## config.mk

```make
export PLATFORM = ihp-sg13g2
export DESIGN_NAME = imm_ext_ctrl
export DESIGN_NICKNAME = d
export VERILOG_FILES = /design/src/rtl/imm_ext_pkg.sv /design/src/rtl/imm_extender.sv /design/src/rtl/imm_ext_ctrl.sv
export SDC_FILE = /design/constraint.sdc
export NUM_CORES = 1
export LEC_CHECK = 0
export BUFFER_PORTS_ARGS = -buffer_cell sg13g2_buf_2
export CORE_MARGIN = 22
export CORE_UTILIZATION = 35
export CTS_CLUSTER_SIZE = 7
export DETAILED_ROUTE_END_ITERATION = 8
export GPL_TIMING_DRIVEN = 0
export PLACE_DENSITY = 0.62
export REMOVE_ABC_BUFFERS = 1
export SLEW_MARGIN = 20
export SYNTH_ARGS = -nofsm -noshare
export SYNTH_HDL_FRONTEND = slang
export SYNTH_SLANG_ARGS = --single-unit
```

## constraint.sdc

```tcl
create_clock -name clk -period 0.95 [get_ports clk]
set_input_delay 0.0475 -clock clk [delete_from_list [all_inputs] [get_ports clk]]
set_output_delay 0.0475 -clock clk [all_outputs]
set_load 0.005 [all_outputs]
```

## src/rtl/imm_ext_pkg.sv

```systemverilog
// Shared opcode constants, extension modes and the buffer entry layout for the
// MIPS immediate-extension controller.
package imm_ext_pkg;

    typedef enum logic [1:0] {
        MODE_ZERO = 2'd0,
        MODE_SIGN = 2'd1,
        MODE_LUI  = 2'd2,
        MODE_NONE = 2'd3
    } imm_mode_e;

    localparam logic [5:0] OP_SPECIAL = 6'h00;
    localparam logic [5:0] OP_J       = 6'h02;
    localparam logic [5:0] OP_JAL     = 6'h03;
    localparam logic [5:0] OP_BEQ     = 6'h04;
    localparam logic [5:0] OP_BNE     = 6'h05;
    localparam logic [5:0] OP_ADDI    = 6'h08;
    localparam logic [5:0] OP_ADDIU   = 6'h09;
    localparam logic [5:0] OP_SLTI    = 6'h0A;
    localparam logic [5:0] OP_SLTIU   = 6'h0B;
    localparam logic [5:0] OP_ANDI    = 6'h0C;
    localparam logic [5:0] OP_ORI     = 6'h0D;
    localparam logic [5:0] OP_XORI    = 6'h0E;
    localparam logic [5:0] OP_LUI     = 6'h0F;
    localparam logic [5:0] OP_LW      = 6'h23;
    localparam logic [5:0] OP_SW      = 6'h2B;

    typedef struct packed {
        imm_mode_e mode;
        logic      illegal;
    } dec_t;

    typedef struct packed {
        logic [31:0] imm;
        imm_mode_e   mode;
        logic        illegal;
    } entry_t;

    function automatic dec_t decode_op(input logic [5:0] op);
        dec_t d;
        d.mode    = MODE_NONE;
        d.illegal = 1'b0;
        case (op)
            OP_ANDI, OP_ORI, OP_XORI:                d.mode = MODE_ZERO;
            OP_BEQ, OP_BNE, OP_ADDI, OP_ADDIU,
            OP_SLTI, OP_SLTIU, OP_LW, OP_SW:         d.mode = MODE_SIGN;
            OP_LUI:                                  d.mode = MODE_LUI;
            OP_SPECIAL, OP_J, OP_JAL:                d.mode = MODE_NONE;
            default:                                 d.illegal = 1'b1;
        endcase
        return d;
    endfunction

endpackage

```

## src/rtl/imm_extender.sv

```systemverilog
// Combinational 16->32 immediate extension selected by mode; zero latency,
// no flow control.
module imm_extender
    import imm_ext_pkg::*;
(
    input  logic [15:0] i_imm,
    input  imm_mode_e   i_mode,
    output logic [31:0] o_imm
);

    always_comb begin
        o_imm = '0;
        case (i_mode)
            MODE_ZERO: o_imm = {16'h0000, i_imm};
            MODE_SIGN: o_imm = {{16{i_imm[15]}}, i_imm};
            MODE_LUI:  o_imm = {i_imm, 16'h0000};
            default:   o_imm = '0;
        endcase
    end

endmodule

```

## src/rtl/imm_ext_ctrl.sv

```systemverilog
// Decodes MIPS immediates at push into a DEPTH-entry valid/ready buffer; 1-cycle latency.
// in_ready depends only on registered occupancy, so a full buffer refuses a push even on a pop cycle.
module imm_ext_ctrl
    import imm_ext_pkg::*;
#(
    parameter int DEPTH = 2,
    parameter int CNT_W = 8
)(
    input  logic             clk,
    input  logic             rst_n,
    input  logic             flush,
    input  logic             in_valid,
    output logic             in_ready,
    input  logic [31:0]      in_instr,
    output logic             out_valid,
    input  logic             out_ready,
    output logic [31:0]      out_imm,
    output logic [1:0]       out_mode,
    output logic             out_illegal,
    output logic [CNT_W-1:0] illegal_cnt
);

    localparam int PTR_W = $clog2(DEPTH);
    localparam int CW    = $clog2(DEPTH + 1);
    localparam logic [CW-1:0] FULL_CNT = CW'(DEPTH);

    logic [PTR_W-1:0] r_wr_ptr;
    logic [PTR_W-1:0] r_rd_ptr;
    logic [CW-1:0]    r_count;
    logic [CNT_W-1:0] r_ill_cnt;
    entry_t           r_mem [DEPTH];

    logic        w_push;
    logic        w_pop;
    dec_t        w_dec;
    logic [31:0] w_ext_imm;
    entry_t      w_head;

    assign in_ready  = (r_count < FULL_CNT);
    assign out_valid = (r_count != '0);
    assign w_push    = in_valid & in_ready & ~flush;
    assign w_pop     = out_valid & out_ready & ~flush;
    assign w_dec     = decode_op(in_instr[31:26]);

    imm_extender u_ext (
        .i_imm  (in_instr[15:0]),
        .i_mode (w_dec.mode),
        .o_imm  (w_ext_imm)
    );

    // Storage is not reset; the head is masked to zero whenever the buffer is empty.
    always_ff @(posedge clk) begin
        if (w_push) begin
            r_mem[r_wr_ptr] <= '{imm: w_ext_imm, mode: w_dec.mode, illegal: w_dec.illegal};
        end
    end

    always_ff @(posedge clk or negedge rst_n) begin
        if (!rst_n) begin
            r_wr_ptr <= '0;
            r_rd_ptr <= '0;
            r_count  <= '0;
        end else if (flush) begin
            r_wr_ptr <= '0;
            r_rd_ptr <= '0;
            r_count  <= '0;
        end else begin
            if (w_push) r_wr_ptr <= r_wr_ptr + PTR_W'(1);
            if (w_pop)  r_rd_ptr <= r_rd_ptr + PTR_W'(1);
            case ({w_push, w_pop})
                2'b10:   r_count <= r_count + CW'(1);
                2'b01:   r_count <= r_count - CW'(1);
                default: r_count <= r_count;
            endcase
        end
    end

    // Counts accepted illegal pushes only; flush neither clears it nor lets a push count.
    always_ff @(posedge clk or negedge rst_n) begin
        if (!rst_n) begin
            r_ill_cnt <= '0;
        end else if (w_push && w_dec.illegal && (r_ill_cnt != '1)) begin
            r_ill_cnt <= r_ill_cnt + CNT_W'(1);
        end
    end

    assign w_head      = out_valid ? r_mem[r_rd_ptr] : '0;
    assign out_imm     = w_head.imm;
    assign out_mode    = w_head.mode;
    assign out_illegal = w_head.illegal;
    assign illegal_cnt = r_ill_cnt;

endmodule
```

==> metrics.md, run 1 <==
| Metric | Value |
|---|---|
| Slew @ Worst Pin | `roughly 0.42 ns` |
| Fmax | `slightly above 900 MHz` |
| HPWL Detailed | `roughly 15,000 um` |
| Most frequent cells after synthesis | `nand2_1 (112), dfrbpq_1 (82), a21oi_1 (67), o21ai_1 (46), inv_1 (43)` |
| Outcome | `finished with violations` |
| WHS | `0.0232 ns` |
| Initial Util | `0.354` |
| Max-Cap Viols | `0` |
| Crit path arrival time | `between 1 and 1.5 ns` |
| PD cells | `roughly 910 nW/um^2` |
| Dpl cells | `697` |
| Endpoint class of the critical path | `primary output` |
| Peak VDD IR | `between 30 and 40 mV` |
| Clock Skews | `between 0.005 and 0.006 ns` |
| Setup ws final | `-0.123 ns` |
| Routed WL | `20,900 um` |
| Largest family of logic cells by synthesized area | `simple AND/OR/NAND/NOR gates` |
| CP peak stage delay | `roughly 0.20 ns` |
| Worst-path cell chain | `buf_8 > buf_16 > buf_16 > nand2b_1 > a21oi_2 > buf_2` |
| First-pass GRT wire length | `just over 30,000 um` |
| Pins over their fanout limit | `1` |
| Period utilisation layout | `1.13` |
| GRT overflow | `0` |
| Core area | `approximately 23,000 um^2` |
| Cell mode on critical path | `buf_16` |
| Tmin final | `~1.1 ns` |
| Synthesized area per cell | `15.1 um^2` |
| Setup violations, final | `106` |
| XOR/XNOR Fraction of Synth Area | `0.00710` |
| Startpoint types | `flop` |
| Filler cell count | `1,258` |
| Initial antenna violation count | `0` |
| Leakage | `770 nW` |
| Multi-input gate area | `3820 um^2` |
| Crit Path Max Fanout | `8` |
| Min-Delay Path Class | `in2reg` |
| Sequential Area | `4020 um^2` |
| Setup CP Type | `reg2out` |
| Hold Fails Final Rpt | `0` |
| Final std cells w/o fill | `roughly 800` |
| RSZ-0062 raised after global routing | `yes` |
| Mapped Cells | `roughly 540` |
| Fin nets | `around 810` |
| Mux contribution to synthesized area | `0.0111` |
| Most numerous cell in the Yosys netlist | `nand2_1` |
| GR Util All Layers | `0.0713` |
| Seq/Total Area, Yosys | `0.491` |
| Total number of placement rows | `40` |
| Crit-path slowest cell | `dfrbpq_2` |
| Library cells used by synthesis | `31` |
| Synth top area share | `0.491` |
| Leading area contributor after synthesis | `dfrbpq_1` |
| Via density | `about 5.4` |
| TritonCTS Buffers | `17` |
| Tap cells | `0` |
| Number of inserted diodes | `0` |
| Final Max Slew Viols | `0` |
| CP required | `about 0.9 ns` |
| Simple-gate share of the synthesized area | `0.211` |
| Max_slew headroom | `0.832` |
| Synthesis Warnings | `1` |
| CTS tree | `built` |
| Post-synthesis compound-gate area fraction | `0.179` |
| Mapped Area | `8180 um^2` |
| Clk sinks | `between 80 and 90` |
| Pwr Total | `between 10 and 15 mW` |
| Vias in the first global route | `approximately 4,400` |
| Die X | `approximately 200 um` |
| Share of layout cells above drive strength 1 | `0.341` |
| Total number of vias | `4,243` |
| # IOs | `between 80 and 90` |
| DR iter-0 viols | `approximately 200` |
| Clock Tree Root | `buf_8` |
| Largest cells by area after synthesis | `dfrbpq_1 (49%), nand2_1 (9.9%), a21oi_1 (7.4%), o21ai_1 (5.1%), a22oi_1 (4.5%)` |
| Final ANT Viol Nets | `0` |
| Max clock buf depth | `2` |
| Pin count of the biggest net entering global routing | `17` |
| Port bufs | `between 70 and 80` |
| H-tree depth | `4` |
| Commonest register cell after synthesis | `dfrbpq_1` |
| Later-pin clock latency in the skew report | `around 0.30 ns` |
| GPL Wtd Cong | `between 0.5 and 0.6` |
| Failing checks | `fanout limit, setup timing` |
| Die height | `about 200 um` |
| DRC viols | `0` |
| CTS clock-pin slew for the worst setup and hold paths | `roughly 0.03 ns` |
| Yosys reg bits | `82` |
| Die footprint | `between 30,000 and 40,000 um^2` |
| Routed len/inst | `roughly 27 um` |
| Pre-antenna DRT Iters | `4` |
| Synth-to-Final Area Change | `54.7%` |
==> where the power goes <==
group          switching, mW  internal (mW)
Clock                   1.18           2.56
Combinational          0.885           1.07
Sequential             0.260           5.51
Total                   2.33           9.15
==> cell families after synthesis <==
logic type             Yosys count
AND/OR/NAND/NOR                209
flip-flops                      82
AO/OA/AOI/OAI                  152
XOR/XNOR                         4
buffers and inverters           88
other                            1
multiplexers                     5
==> cell type report <==
class                      instances  area share
timing repair buffer             184       0.255
clock buffer                      17      0.0592
sequential                        82       0.318
clock inverter                    14     0.00602
tie                               70      0.0402
multi-input combinational        370       0.302
inverter                          43      0.0195
==> flip-flops by register name, indices dropped and copies added, names as in the netlist <==
signal       flops
r_mem           70
illegal_cnt      8
r_count          2
r_rd_ptr         1
r_wr_ptr         1
==> timing repair <==
action	in CTS	in global routing
hold buffers	16	0
pin swaps	30	25
setup buffers	30	18
hold endpoints to repair	32	0
gates resized for setup	205	85
setup endpoints to repair	114	115
==> layer usage <==
layer | wire [um] | vias up | share of wire | track usage
Metal5 | 7 | - | 0.00033 | 0
Metal3 | 8960 | 72 | 0.43 | 0.109
Metal4 | 263 | 2 | 0.013 | 0.000806
Metal2 | 11700 | 1917 | 0.56 | 0.184
Metal1 | - | 2252 | - | -
==> worst max-delay path, delay by kind of cell, from the launching register on <==
family                 cells  cell delay [ns]
and+or+nand+nor            1             0.10
buffers and inverters      4             0.33
DFF                        1             0.20
AOI/OAI and AO/OA          1             0.09
==> cell usage in the layout (no fill, tap or decap), drive strengths merged <==
cell type    synthesis  routed
tiehi                1      70
nand2              113     113
o21ai               46      46
or2                  1       1
buf                 45     185
nand2b              38      38
a221oi               1       1
and2                 8       8
xor2                 1       1
a21oi               68      68
nor2                12      12
nand3                3       3
and4                 1       1
a22oi               34      34
dfrbpq              82      82
dlygate4sd3          0      16
nand4                7       7
or3                  1       1
mux2                 5       5
inv                 43      57
xnor2                3       3
and3                 2       2
a21o                 3       3
nor2b               19      19
nor3                 4       4
==> through the flow <==
stage          TNS, ns  worst slack, ns  cell area [um^2]   util
2_1_floorplan   -65.85           -0.939              8100      -
3_3_place_gp   -166.92            -1.87              8740  0.379
3_5_place_dp    -42.69           -0.839              9190  0.398
4_1_cts          -5.69           -0.137             11800  0.513
5_1_grt         -13.29           -0.211             12600  0.548
6_report         -7.29           -0.123             12600  0.548
==> final timing paths <==
kind                            slack, ns  cells after the start                    from                          to
worst min-delay path                 0.02                      3            in_instr[30]       r_mem[0][2]$_DFFE_PP_
min in group asynchronous            0.07                      2                   rst_n  illegal_cnt[5]$_DFFE_PN0P_
worst max-delay path                -0.12                      6    r_rd_ptr$_DFFE_PN0P_                 out_imm[15]
worst max register to register      -0.12                      7  r_count[1]$_DFFE_PN0P_      r_mem[0][13]$_DFFE_PP_
worst min register to register       0.28                      2   r_mem[0][4]$_DFFE_PP_       r_mem[0][4]$_DFFE_PP_
max in group asynchronous            0.73                      2                   rst_n        r_wr_ptr$_DFFE_PN0P_
No activity file was read; power rests on OpenSTA's default activity.
==> run 2: changes to the inputs <==
SETUP_SLACK_MARGIN = 0.5   (was not set)
==> metrics.md, run 2 (synthesis gave the netlist of run 1 again) <==
| Metric | Value |
|---|---|
| GPL Wtd Cong | `around 0.53` |
| Crit-path slowest cell | `dfrbpq_1` |
| DRT Metal2 WL | `approximately 12,000 um` |
| Period utilisation layout | `1.15` |
| Commonest non-fill, non-tap cells in the layout | `buf_2 (79), dfrbpq_1 (73), tiehi (70), nand2_1 (67), a21oi_2 (57)` |
| Port bufs | `71` |
| Die footprint | `around 39,000 um^2` |
| Max clock buf depth | `2` |
| Final Cell Area | `12,700 um^2` |
| First-pass GRT wire length | `31,700 um` |
| Tmin final | `1.09 ns` |
| Setup CP Type | `reg2reg` |
| Final std cells w/o fill | `approximately 800` |
| Tap cells | `0` |
| Peak VDD IR | `9.23 mV` |
| Clock Skews | `between 0.005 and 0.006 ns` |
| CTS clock-pin slew for the worst setup and hold paths | `0.03 ns` |
| Crit path arrival time | `1.27 ns` |
| CP required | `1.13 ns` |
| Later-pin clock latency in the skew report | `about 0.30 ns` |
| Max FFs per register | `70` |
| Metal4 wire len | `between 300 and 400 um` |
| Via density | `around 5.5` |
| Final Max Slew Viols | `0` |
| Routed WL | `21,300 um` |
| Final ANT Viol Nets | `0` |
| CP peak stage delay | `around 0.23 ns` |
| GRT overflow | `0` |
| Vias in the first global route | `between 4,000 and 5,000` |
| Most common cell after layout, fill and taps aside | `buf_2` |
| Pre-antenna DRT Iters | `4` |
| Pin count of the biggest net entering global routing | `17` |
| Number of inserted diodes | `0` |
| Synth-to-Final Area Change | `55.9%` |
| Family with the most delay on the worst path | `simple AND/OR/NAND/NOR gates` |
| Max_slew headroom | `0.841` |
| DR WL Metal3 | `9020 um` |
| GR Util All Layers | `0.0736` |
| Slew @ Worst Pin | `approximately 0.40 ns` |
| Outcome | `finished with violations` |
| Share of layout cells above drive strength 1 | `0.374` |
| Final Util | `0.552` |
| Failing checks | `hold timing, fanout limit, setup timing` |
| Worst-path cell chain | `nand4_1 > nor3_2 > and4_1 > mux2_1` |
| Total number of vias | `between 4,000 and 5,000` |
| Pins over their fanout limit | `1` |
| Setup violations, final | `roughly 110` |
| Filler cell count | `around 1,200` |
| Die X | `197 um` |
| Total number of placement rows | `40` |
| WHS | `-0.0390 ns` |
| Clock Tree Root | `buf_8` |
| CTS tree | `built` |
| Startpoint types | `flop` |
| Min-Delay Path Class | `in2reg` |
| PD cells | `approximately 900 nW/um^2` |
| Fin nets | `between 800 and 900` |
| Die height | `197 um` |
| Core area | `between 20,000 and 25,000 um^2` |
| Register with the highest flop count | `r_mem` |
| Endpoint class of the critical path | `flop` |
| Worst Path Buf+Inv | `0` |
| Pwr Total | `between 10 and 15 mW` |
| Setup ws final | `-0.142 ns` |
| DR iter-0 viols | `approximately 200` |
| Initial antenna violation count | `0` |
| RSZ-0062 raised after global routing | `yes` |
| Clk sinks | `82` |
| Crit Path Max Fanout | `5` |
| Hold Fails Final Rpt | `29` |
| Initial Util | `0.354` |
| H-tree depth | `4` |
| HPWL Detailed | `around 15,000 um` |
| Area after DPL | `around 9200 um^2` |
| Max-Cap Viols | `0` |
| Fmax | `slightly above 900 MHz` |
| Leakage | `slightly below 800 nW` |
| Dpl cells | `about 700` |
| TritonCTS Buffers | `17` |
| DRC viols | `0` |
| Routed len/inst | `roughly 27 um` |
| # IOs | `82` |
-- run 2: changes by cell type in the layout (fill, tap and decap cells not counted), sizes merged --
cell,delta
dlygate4sd3,-16
buf,+15
-- run 2: final timing paths --
| path | startpoint | endpoint | slack [ns] | depth (start not counted) |
|---|---|---|---|---|
| setup / recovery | illegal_cnt[0]$_DFFE_PN0P_ | illegal_cnt[6]$_DFFE_PN0P_ | -0.14 | 4 |
| hold / removal | in_instr[6] | r_mem[1][25]$_DFFE_PP_ | -0.04 | 3 |
| setup reg to reg | illegal_cnt[0]$_DFFE_PN0P_ | illegal_cnt[6]$_DFFE_PN0P_ | -0.14 | 4 |
| hold reg to reg | r_mem[1][3]$_DFFE_PP_ | r_mem[1][3]$_DFFE_PP_ | 0.28 | 2 |
| max in group asynchronous | rst_n | r_wr_ptr$_DFFE_PN0P_ | 0.73 | 2 |
| min in group asynchronous | rst_n | illegal_cnt[5]$_DFFE_PN0P_ | 0.07 | 2 |
-- run 2: where the power goes --
group          internal, mW  switching, mW
Combinational          1.10          0.893
Clock                  2.56           1.19
Sequential             5.52          0.265
Total                  9.18           2.35
-- run 2: stage by stage --
stage          hold WS [ns]  setup TNS (ns)  setup slack (ns)
2_1_floorplan         0.100          -65.85            -0.939
4_1_cts             -0.0610           -6.29            -0.137
3_5_place_dp          0.276          -42.69            -0.839
5_1_grt             -0.0612          -13.55            -0.197
3_3_place_gp          0.259         -166.92             -1.87
6_report            -0.0390           -7.66            -0.142
-- run 2: cell type report --
cell class	instances	area, um^2	share of cell area
clock inverter	14	76.2	0.00598
multi-input combinational	370	3840	0.301
sequential	82	4030	0.316
tie	70	508	0.0398
inverter	43	236	0.0185
timing repair buffer	183	3310	0.260
clock buffer	17	749	0.0588
-- run 2: timing repair --
item	in CTS	in global routing
setup buffers	38	13
resized for setup	264	57
endpoints found under the hold margin	31	31
pin swaps	34	28
endpoints found under the setup margin	127	127
-- run 2: per-layer routing --
layer / share of wire / GRT usage / up-vias
Metal4: 0.019 / 0 / 0
Metal2: 0.56 / 0.193 / 1940
Metal5: 0 / 0 / -
Metal1: - / - / 2255
Metal3: 0.42 / 0.111 / 73
-- run 2: worst reg2reg max path, stage delays in order (launching register included) --
cell      delay, ns
dfrbpq_1       0.23
nand4_1        0.18
nor3_2         0.19
and4_1         0.21
mux2_1         0.16
==> run 3: changes to the inputs <==
TNS_END_PERCENT = 30   (was not set)
==> metrics.md, run 3 (synthesis gave the netlist of run 1 again) <==
| Metric | Value |
|---|---|
| Endpoint class of the critical path | `flop` |
| H-tree depth | `4` |
| Port bufs | `71` |
| Routed len/inst | `about 27 um` |
| Failing checks | `hold timing, fanout limit, setup timing` |
| Vias in the first global route | `~4,300` |
| # IOs | `82` |
| PD cells | `~950 nW/um^2` |
| HPWL Detailed | `14,900 um` |
| Share of layout cells above drive strength 1 | `0.311` |
| Total number of vias | `between 4,000 and 5,000` |
| Crit-path slowest cell | `dfrbpq_1` |
| Sw Ratio | `0.202` |
| Initial antenna violation count | `0` |
| Leakage | `799 nW` |
| Clock Skews | `0.00335 ns` |
| Peak VDD IR | `40.1 mV` |
| Die footprint | `just under 40,000 um^2` |
| GPL Wtd Cong | `~0.53` |
| Clock Tree Root | `buf_8` |
| Setup violations, final | `94` |
| Fin nets | `783` |
| CP peak stage delay | `0.22 ns` |
| Pins over their fanout limit | `1` |
| Core area | `~23,000 um^2` |
| Crit Path Max Fanout | `5` |
| Via density | `between 5 and 6` |
| Min-Delay Path Class | `in2reg` |
| Register with the highest flop count | `r_mem` |
| Commonest non-fill, non-tap cells in the layout | `nand2_1 (90), buf_2 (79), dfrbpq_1 (73), tiehi (70), inv_1 (56)` |
| Max FFs per register | `70` |
| DR iter-0 viols | `between 200 and 250` |
| Tmin final | `between 1 and 1.5 ns` |
| Comb pwr share | `0.156` |
| CTS tree | `built` |
| Net load switching power | `around 2.3 mW` |
| Fmax | `slightly above 900 MHz` |
| GR Util All Layers | `0.0708` |
| Most common cell after layout, fill and taps aside | `nand2_1` |
| Crit path arrival time | `~1.3 ns` |
| CP required | `approximately 1.1 ns` |
| Reg power frac | `0.512` |
| Slew @ Worst Pin | `between 0.4 and 0.5 ns` |
| Period utilisation layout | `1.15` |
| WHS | `-0.0344 ns` |
| Final ANT Viol Nets | `0` |
| GRT overflow | `0` |
| Die height | `slightly below 200 um` |
| Outcome | `finished with violations` |
| Total number of placement rows | `40` |
| Final Max Slew Viols | `0` |
| Pin count of the biggest net entering global routing | `17` |
| DRC viols | `0` |
| Number of inserted diodes | `0` |
| Pint | `approximately 9.0 mW` |
| Final std cells w/o fill | `about 760` |
| Max clock buf depth | `2` |
| Final setup TNS | `-5.01 ns` |
| Clock power share | `0.332` |
| Dpl cells | `roughly 700` |
| Clk sinks | `between 80 and 90` |
| Later-pin clock latency in the skew report | `approximately 0.3 ns` |
| RSZ-0062 raised after global routing | `yes` |
| First-pass GRT wire length | `30,600 um` |
| Pre-antenna DRT Iters | `4` |
| Hold buffers post-CTS | `3` |
| Hold Fails Final Rpt | `24` |
| Tap cells | `0` |
| Die X | `about 200 um` |
| Routed WL | `20,500 um` |
| Startpoint types | `flop` |
| Worst-path cell chain | `nand4_1 > nor3_2 > and4_1 > mux2_1` |
| Max_slew headroom | `0.833` |
| Max-Cap Viols | `0` |
| Initial Util | `0.354` |
| TritonCTS Buffers | `17` |
| Synth-to-Final Area Change | `45.0%` |
| CTS clock-pin slew for the worst setup and hold paths | `around 0.03 ns` |
| Setup ws final | `-0.141 ns` |
| Setup CP Type | `reg2reg` |
[run 3: cell types whose count changed in the layout (fill, tap and decap cells not counted), moves of 2 or more]
cell,change
nand2_2,-23
dlygate4sd3_1,+3
nor2_1,+2
nor2_2,-2
a21oi_2,-12
buf_8,-7
a21oi_1,+12
buf_4,+4
nand2_1,+23
buf_16,-14
buf_1,-7
[run 3: critical path: cells and delay by family, from the launching register on]
kind,cells,cell delay (ns)
flip-flops,1,0.22
multiplexers,1,0.16
AND/OR/NAND/NOR,3,0.59
[run 3: metal layers]
metal	wire, um	part of all wire	up-vias	global-route usage
Metal5	0	0	-	0
Metal4	285	0.014	0	0.000576
Metal3	8920	0.43	54	0.112
Metal2	11300	0.55	1926	0.179
Metal1	-	-	2214	-
[run 3: what timing repair did]
item                                    CTS  global route
setup buffers                            22             5
pin swaps                                25            17
endpoints found under the setup margin  127           127
hold endpoints to repair                 32            24
resized for setup                       194            42
[run 3: through the flow]
stage | cell area, um^2 | utilization | setup WS, ns | total power, mW | hold slack [ns]
floorplan | 8100 | - | -0.939 | 6.48 | 0.100
global placement | 8740 | 0.379 | -1.87 | 6.97 | 0.259
detailed placement | 9190 | 0.398 | -0.839 | 7.07 | 0.276
CTS | 11500 | 0.498 | -0.141 | 11.2 | -0.0528
global route | 11900 | 0.514 | -0.201 | 11.7 | -0.0571
finish | 11900 | 0.514 | -0.141 | 11.3 | -0.0344
[run 3: power by group through the flow]
stage                     Combinational [mW]  Sequential [mW]  Clock, mW
after global placement                  1.16             5.81          0
after CTS                               1.63             5.77       3.79
after global routing                    1.93             5.82       3.93
after floorplan                        0.727             5.76          0
final                                   1.76             5.77       3.75
after detailed placement                1.27             5.79          0
[run 3: area by class of cell]
cell class	count	area [um^2]
Timing Repair Buffer	162	2570
Sequential cell	82	4030
Multi-Input combinational cell	370	3670
Fill cell	1322	11200
Clock inverter	14	76.2
Inverter	43	247
Clock buffer	17	749
Tie cell	70	508
[run 3: path summary, 6_finish.rpt]
check | from | to | slack (ns) | cells after the start
hold / removal | in_instr[8] | r_mem[1][27]$_DFFE_PP_ | -0.03 | 3
setup / recovery | illegal_cnt[0]$_DFFE_PN0P_ | illegal_cnt[6]$_DFFE_PN0P_ | -0.14 | 4
hold reg to reg | r_mem[1][34]$_DFFE_PP_ | r_mem[1][34]$_DFFE_PP_ | 0.28 | 2
setup reg to reg | illegal_cnt[0]$_DFFE_PN0P_ | illegal_cnt[6]$_DFFE_PN0P_ | -0.14 | 4
max in group asynchronous | rst_n | r_wr_ptr$_DFFE_PN0P_ | 0.73 | 2
min in group asynchronous | rst_n | illegal_cnt[6]$_DFFE_PN0P_ | 0.07 | 2
